===== src/rtl/segment_7.sv =====
// Registered 4-bit digit code to seven-segment decoder.
// Output bit order is {g,f,e,d,c,b,a}. Polarity and hex-glyph support are build-time options.
module segment_7 #(
    parameter bit ACTIVE_LOW = 1'b1,  // 1: common anode, lit segment = 0
    parameter bit HEX_EN     = 1'b1   // 1: codes 10-15 show A,b,C,d,E,F; 0: blank
) (
    input  logic       clk,
    input  logic       rst,
    input  logic [3:0] bcd,
    output logic [6:0] seg
);

    // Blank pattern in output polarity (all segments off)
    localparam logic [6:0] Blank = ACTIVE_LOW ? 7'b1111111 : 7'b0000000;

    logic [6:0] pat;       // active-high segment pattern
    logic [6:0] seg_next;  // pattern in output polarity

    // Decode digit code to active-high pattern; unknown codes fall to the blank default
    always_comb begin
        pat = 7'b0000000;
        case (bcd)
            4'h0:    pat = 7'b0111111;
            4'h1:    pat = 7'b0000110;
            4'h2:    pat = 7'b1011011;
            4'h3:    pat = 7'b1001111;
            4'h4:    pat = 7'b1100110;
            4'h5:    pat = 7'b1101101;
            4'h6:    pat = 7'b1111101;
            4'h7:    pat = 7'b0000111;
            4'h8:    pat = 7'b1111111;
            4'h9:    pat = 7'b1101111;
            4'hA:    pat = HEX_EN ? 7'b1110111 : 7'b0000000;
            4'hB:    pat = HEX_EN ? 7'b1111100 : 7'b0000000;
            4'hC:    pat = HEX_EN ? 7'b0111001 : 7'b0000000;
            4'hD:    pat = HEX_EN ? 7'b1011110 : 7'b0000000;
            4'hE:    pat = HEX_EN ? 7'b1111001 : 7'b0000000;
            4'hF:    pat = HEX_EN ? 7'b1110001 : 7'b0000000;
            default: pat = 7'b0000000;
        endcase
        seg_next = ACTIVE_LOW ? ~pat : pat;
    end

    // Output register: reset blanks the digit, otherwise load the decoded pattern
    always_ff @(posedge clk) begin
        if (rst) begin
            seg <= Blank;
        end else begin
            seg <= seg_next;
        end
    end

endmodule


===== config.mk =====
export PLATFORM = asap7
export DESIGN_NAME = segment_7
export DESIGN_NICKNAME = d
export VERILOG_FILES = /design/src/rtl/segment_7.sv
export SDC_FILE = /design/constraint.sdc
export NUM_CORES = 1
export LEC_CHECK = 0
export BUFFER_PORTS_ARGS = -buffer_cell BUFx2_ASAP7_75t_R
export CAP_MARGIN = 0
export CORE_AREA = 1 1 5.1 5.3
export CORNER = WC
export CTS_CLUSTER_DIAMETER = 25
export DETAILED_ROUTE_END_ITERATION = 6
export DIE_AREA = 0 0 6.1 6.3
export PLACE_DENSITY = 0.62
export SKIP_LAST_GASP = 1
export SYNTH_ARGS = -nofsm -noshare
export SYNTH_HDL_FRONTEND = slang
export SYNTH_SLANG_ARGS = --single-unit

===== constraint.sdc =====
# times in ps, capacitances in fF
create_clock -name clk -period 230 [get_ports clk]
set_input_delay 11.5 -clock clk [delete_from_list [all_inputs] [get_ports clk]]
set_output_delay 11.5 -clock clk [all_outputs]
set_load 5 [all_outputs]

==> results.tsv <==
stage	metric	value	unit
outcome	result of the run	completed	
yosys	count of cell types in the netlist	19	
cts	post-cts resize count	0	
critical_path	worst-path fanout max	1	
flow_run	max_cap viols	0	
drt	Final ANT Viol Nets	0	
yosys	synth warn	1	
critical_path	CP Capture Type	output pin	
drt	Via density	4.53	
yosys	complex-gate fraction of the synthesized area	27.9	%
cts	clk buf depth	2	
sta	Worst-Margin Slew	61.1	ps
power_and_ir_drop	Worst VDD drop	2420	uV
drt	WL/cell	1.00	um
critical_path	CP required	219	ps
power_and_ir_drop	Pleak	83.4	nW
die	Initial Utilization	36.6	%
cts	Post CTS Setup Buffer Count	0	
worst_hold_path	worst min path class	in2reg	
finish	Regs by FF count	seg x7	
die	Rows	15	
die	Ports	13	
global_routing	Remaining Overflow, GRT	0	
die	Die Height	6.30	um
cts	clock-pin slew of the registers on the worst-case setup and hold paths	21	ps
yosys	largest family of logic cells by synthesized area	compound AO/OA/AOI/OAI gates	
power_and_ir_drop	PwrDens	9210	nW/um^2
yosys	syn nets	56	
sta	RSZ-0062 raised after global routing	no	
global_routing	Total GRT Usage	3.67	%
yosys	adder-cell area share of the yosys netlist	2.18	%
yosys	Mapped Cells	50	
place	Post-DP Area	7.96	um^2
cts	Hold-fix buffers, CTS	0	
global_routing	global-route wire length before repair	173	um
yosys	Synth Cell Area	6.01	um^2
sta	setup TNS	0	ps
place	RePlAce Congestion	0.460	
drt	WL M2	34	um
finish	most frequent cells in the layout	20 x BUFx2, 9 x INVx1, 7 x DFFHQNx1, 6 x AO221x1, 5 x AND2x2	
die	die width	6.10	um
cts	htree depth	1	
drt	DRT Pass-1 Iters	4	
place	Placed Cells	95	
cts	TritonCTS buffer count	3	
sta	period utilization	85.2	%
sta	fin. max-slew vios	0	
yosys	Simple-Gate Fraction of Synth Area	19.2	%
sta	fin crit period	196	ps
drt	via count	448	
yosys	syn avg cell area	0.120	um^2
finish	Area Growth Syn to Fin	37.4	%
sta	slew margin rel.	80.9	%
finish	max FFs per register	7	
drt	initial detailed-routing violation count	15	
sta	Setup violations, final	0	
finish	Post-Layout Cell Count	99	
global_routing	largest net degree at the start of global routing	9	
finish	Largest Register	seg	
cts	Root Buffer	BUFx2	
yosys	#FFs+latches synth	7	
finish	commonest non-fill, non-tap cell in the layout	BUFx2	
drt	Routed M4 length	15	um
critical_path	element type at the critical path start	register	
die	core box area	16.4	um^2
cts	CTS sink cnt	7	
cts	TritonCTS clock tree	built	
yosys	Seq/Total Area, Yosys	34.0	%
power_and_ir_drop	Pwr Total	0.0000760	W
global_routing	vias in the first global route	450	
critical_path	critical path arrival	185	ps
die	die area	38.4	um^2
place	DP HPWL	82.2	um
finish	share of cells above drive strength 1	49.3	%
sta	FMAX	5100	MHz
critical_path	crit path kind	reg2out	
finish	nets	76	
place	IO Port Bufs	12	
drt	final wirelength	99	um
yosys	xor and xnor area share after synthesis	2.67	%
drt	DRC	0	
finish	n_diodes	0	
sta	Final Hold Fails	0	
drt	M3 WL	43	um
finish	final instance area	8.25	um^2
==> logic make-up (layout without fill, tap and decap cells) <==
| group | Yosys count | after routing |
|---|---|---|
| compound gates | 14 | 14 |
| xor+xnor | 1 | 1 |
| fa+ha+maj | 1 | 1 |
| buf+inv | 14 | 33 |
| flops | 7 | 7 |
| simple gates | 13 | 13 |
==> worst max-delay path, cell delays in order, from the launching register on <==
cell      delay (ps)
DFFHQNx1          74
INVx1             16
BUFx2             41
==> cells in the mapped netlist <==
master    n  area (um^2)
MAJx2     1        0.131
BUFx3     2        0.175
NAND2x1   1       0.0875
AO221x1   6        0.875
NOR2x1    1       0.0875
OR4x1     1        0.102
BUFx6f    1        0.146
AO21x1    4        0.350
OA211x2   1        0.117
DFFHQNx1  7         2.04
INVx1     9        0.394
INVx3     1       0.0729
INVx2     1       0.0583
AND2x2    5        0.437
OA21x2    1        0.102
OAI21x1   2        0.233
XOR2x2    1        0.160
AND3x1    4        0.350
OR2x2     1       0.0875
==> where the power goes <==
group	leakage (nW)	switching [W]	internal (W)
Sequential	22.8	0.000000549	0.0000305
Clock	3.77	0.00000939	0.0000136
Combinational	56.8	0.0000119	0.0000100
Total	83.4	0.0000218	0.0000541
==> final cells by class <==
type / instances / area [um^2]
Timing Repair Buffer: 18 / 1.40
Fill cell: 103 / 8.15
Multi-Input combinational cell: 29 / 3.12
Inverter: 11 / 0.525
Clock buffer: 4 / 0.292
Tap cell: 30 / 0.875
Sequential cell: 7 / 2.04
==> per-layer routing <==
metal	vias up	global-route usage [%]	share of wire [%]
M2	216	7.16	34
M5	0	2.72	5.1
M3	18	6.02	43
M7	-	0	0
M1	207	-	-
M4	7	2.52	15
M6	0	0	0
==> path summary, 6_finish.rpt <==
check / from / slack [ps] / end / cells past startpoint
worst max-delay path: seg[0]$_SDFF_PP1_ / 34 / seg[0] / 2
worst min-delay path: rst / 6 / seg[5]$_SDFF_PP1_ / 2
==> through the flow <==
step                worst slack, ps  util (%)  hold WS, ps
detailed placement             10.7      48.5         66.5
floorplan                      22.2         -         26.5
finish                         34.0      50.3         6.23
global route                   23.6      50.3         3.93
global placement               12.5      48.5         66.0
CTS                            32.2      50.3         6.10
(Power assumes the default switching activity.)
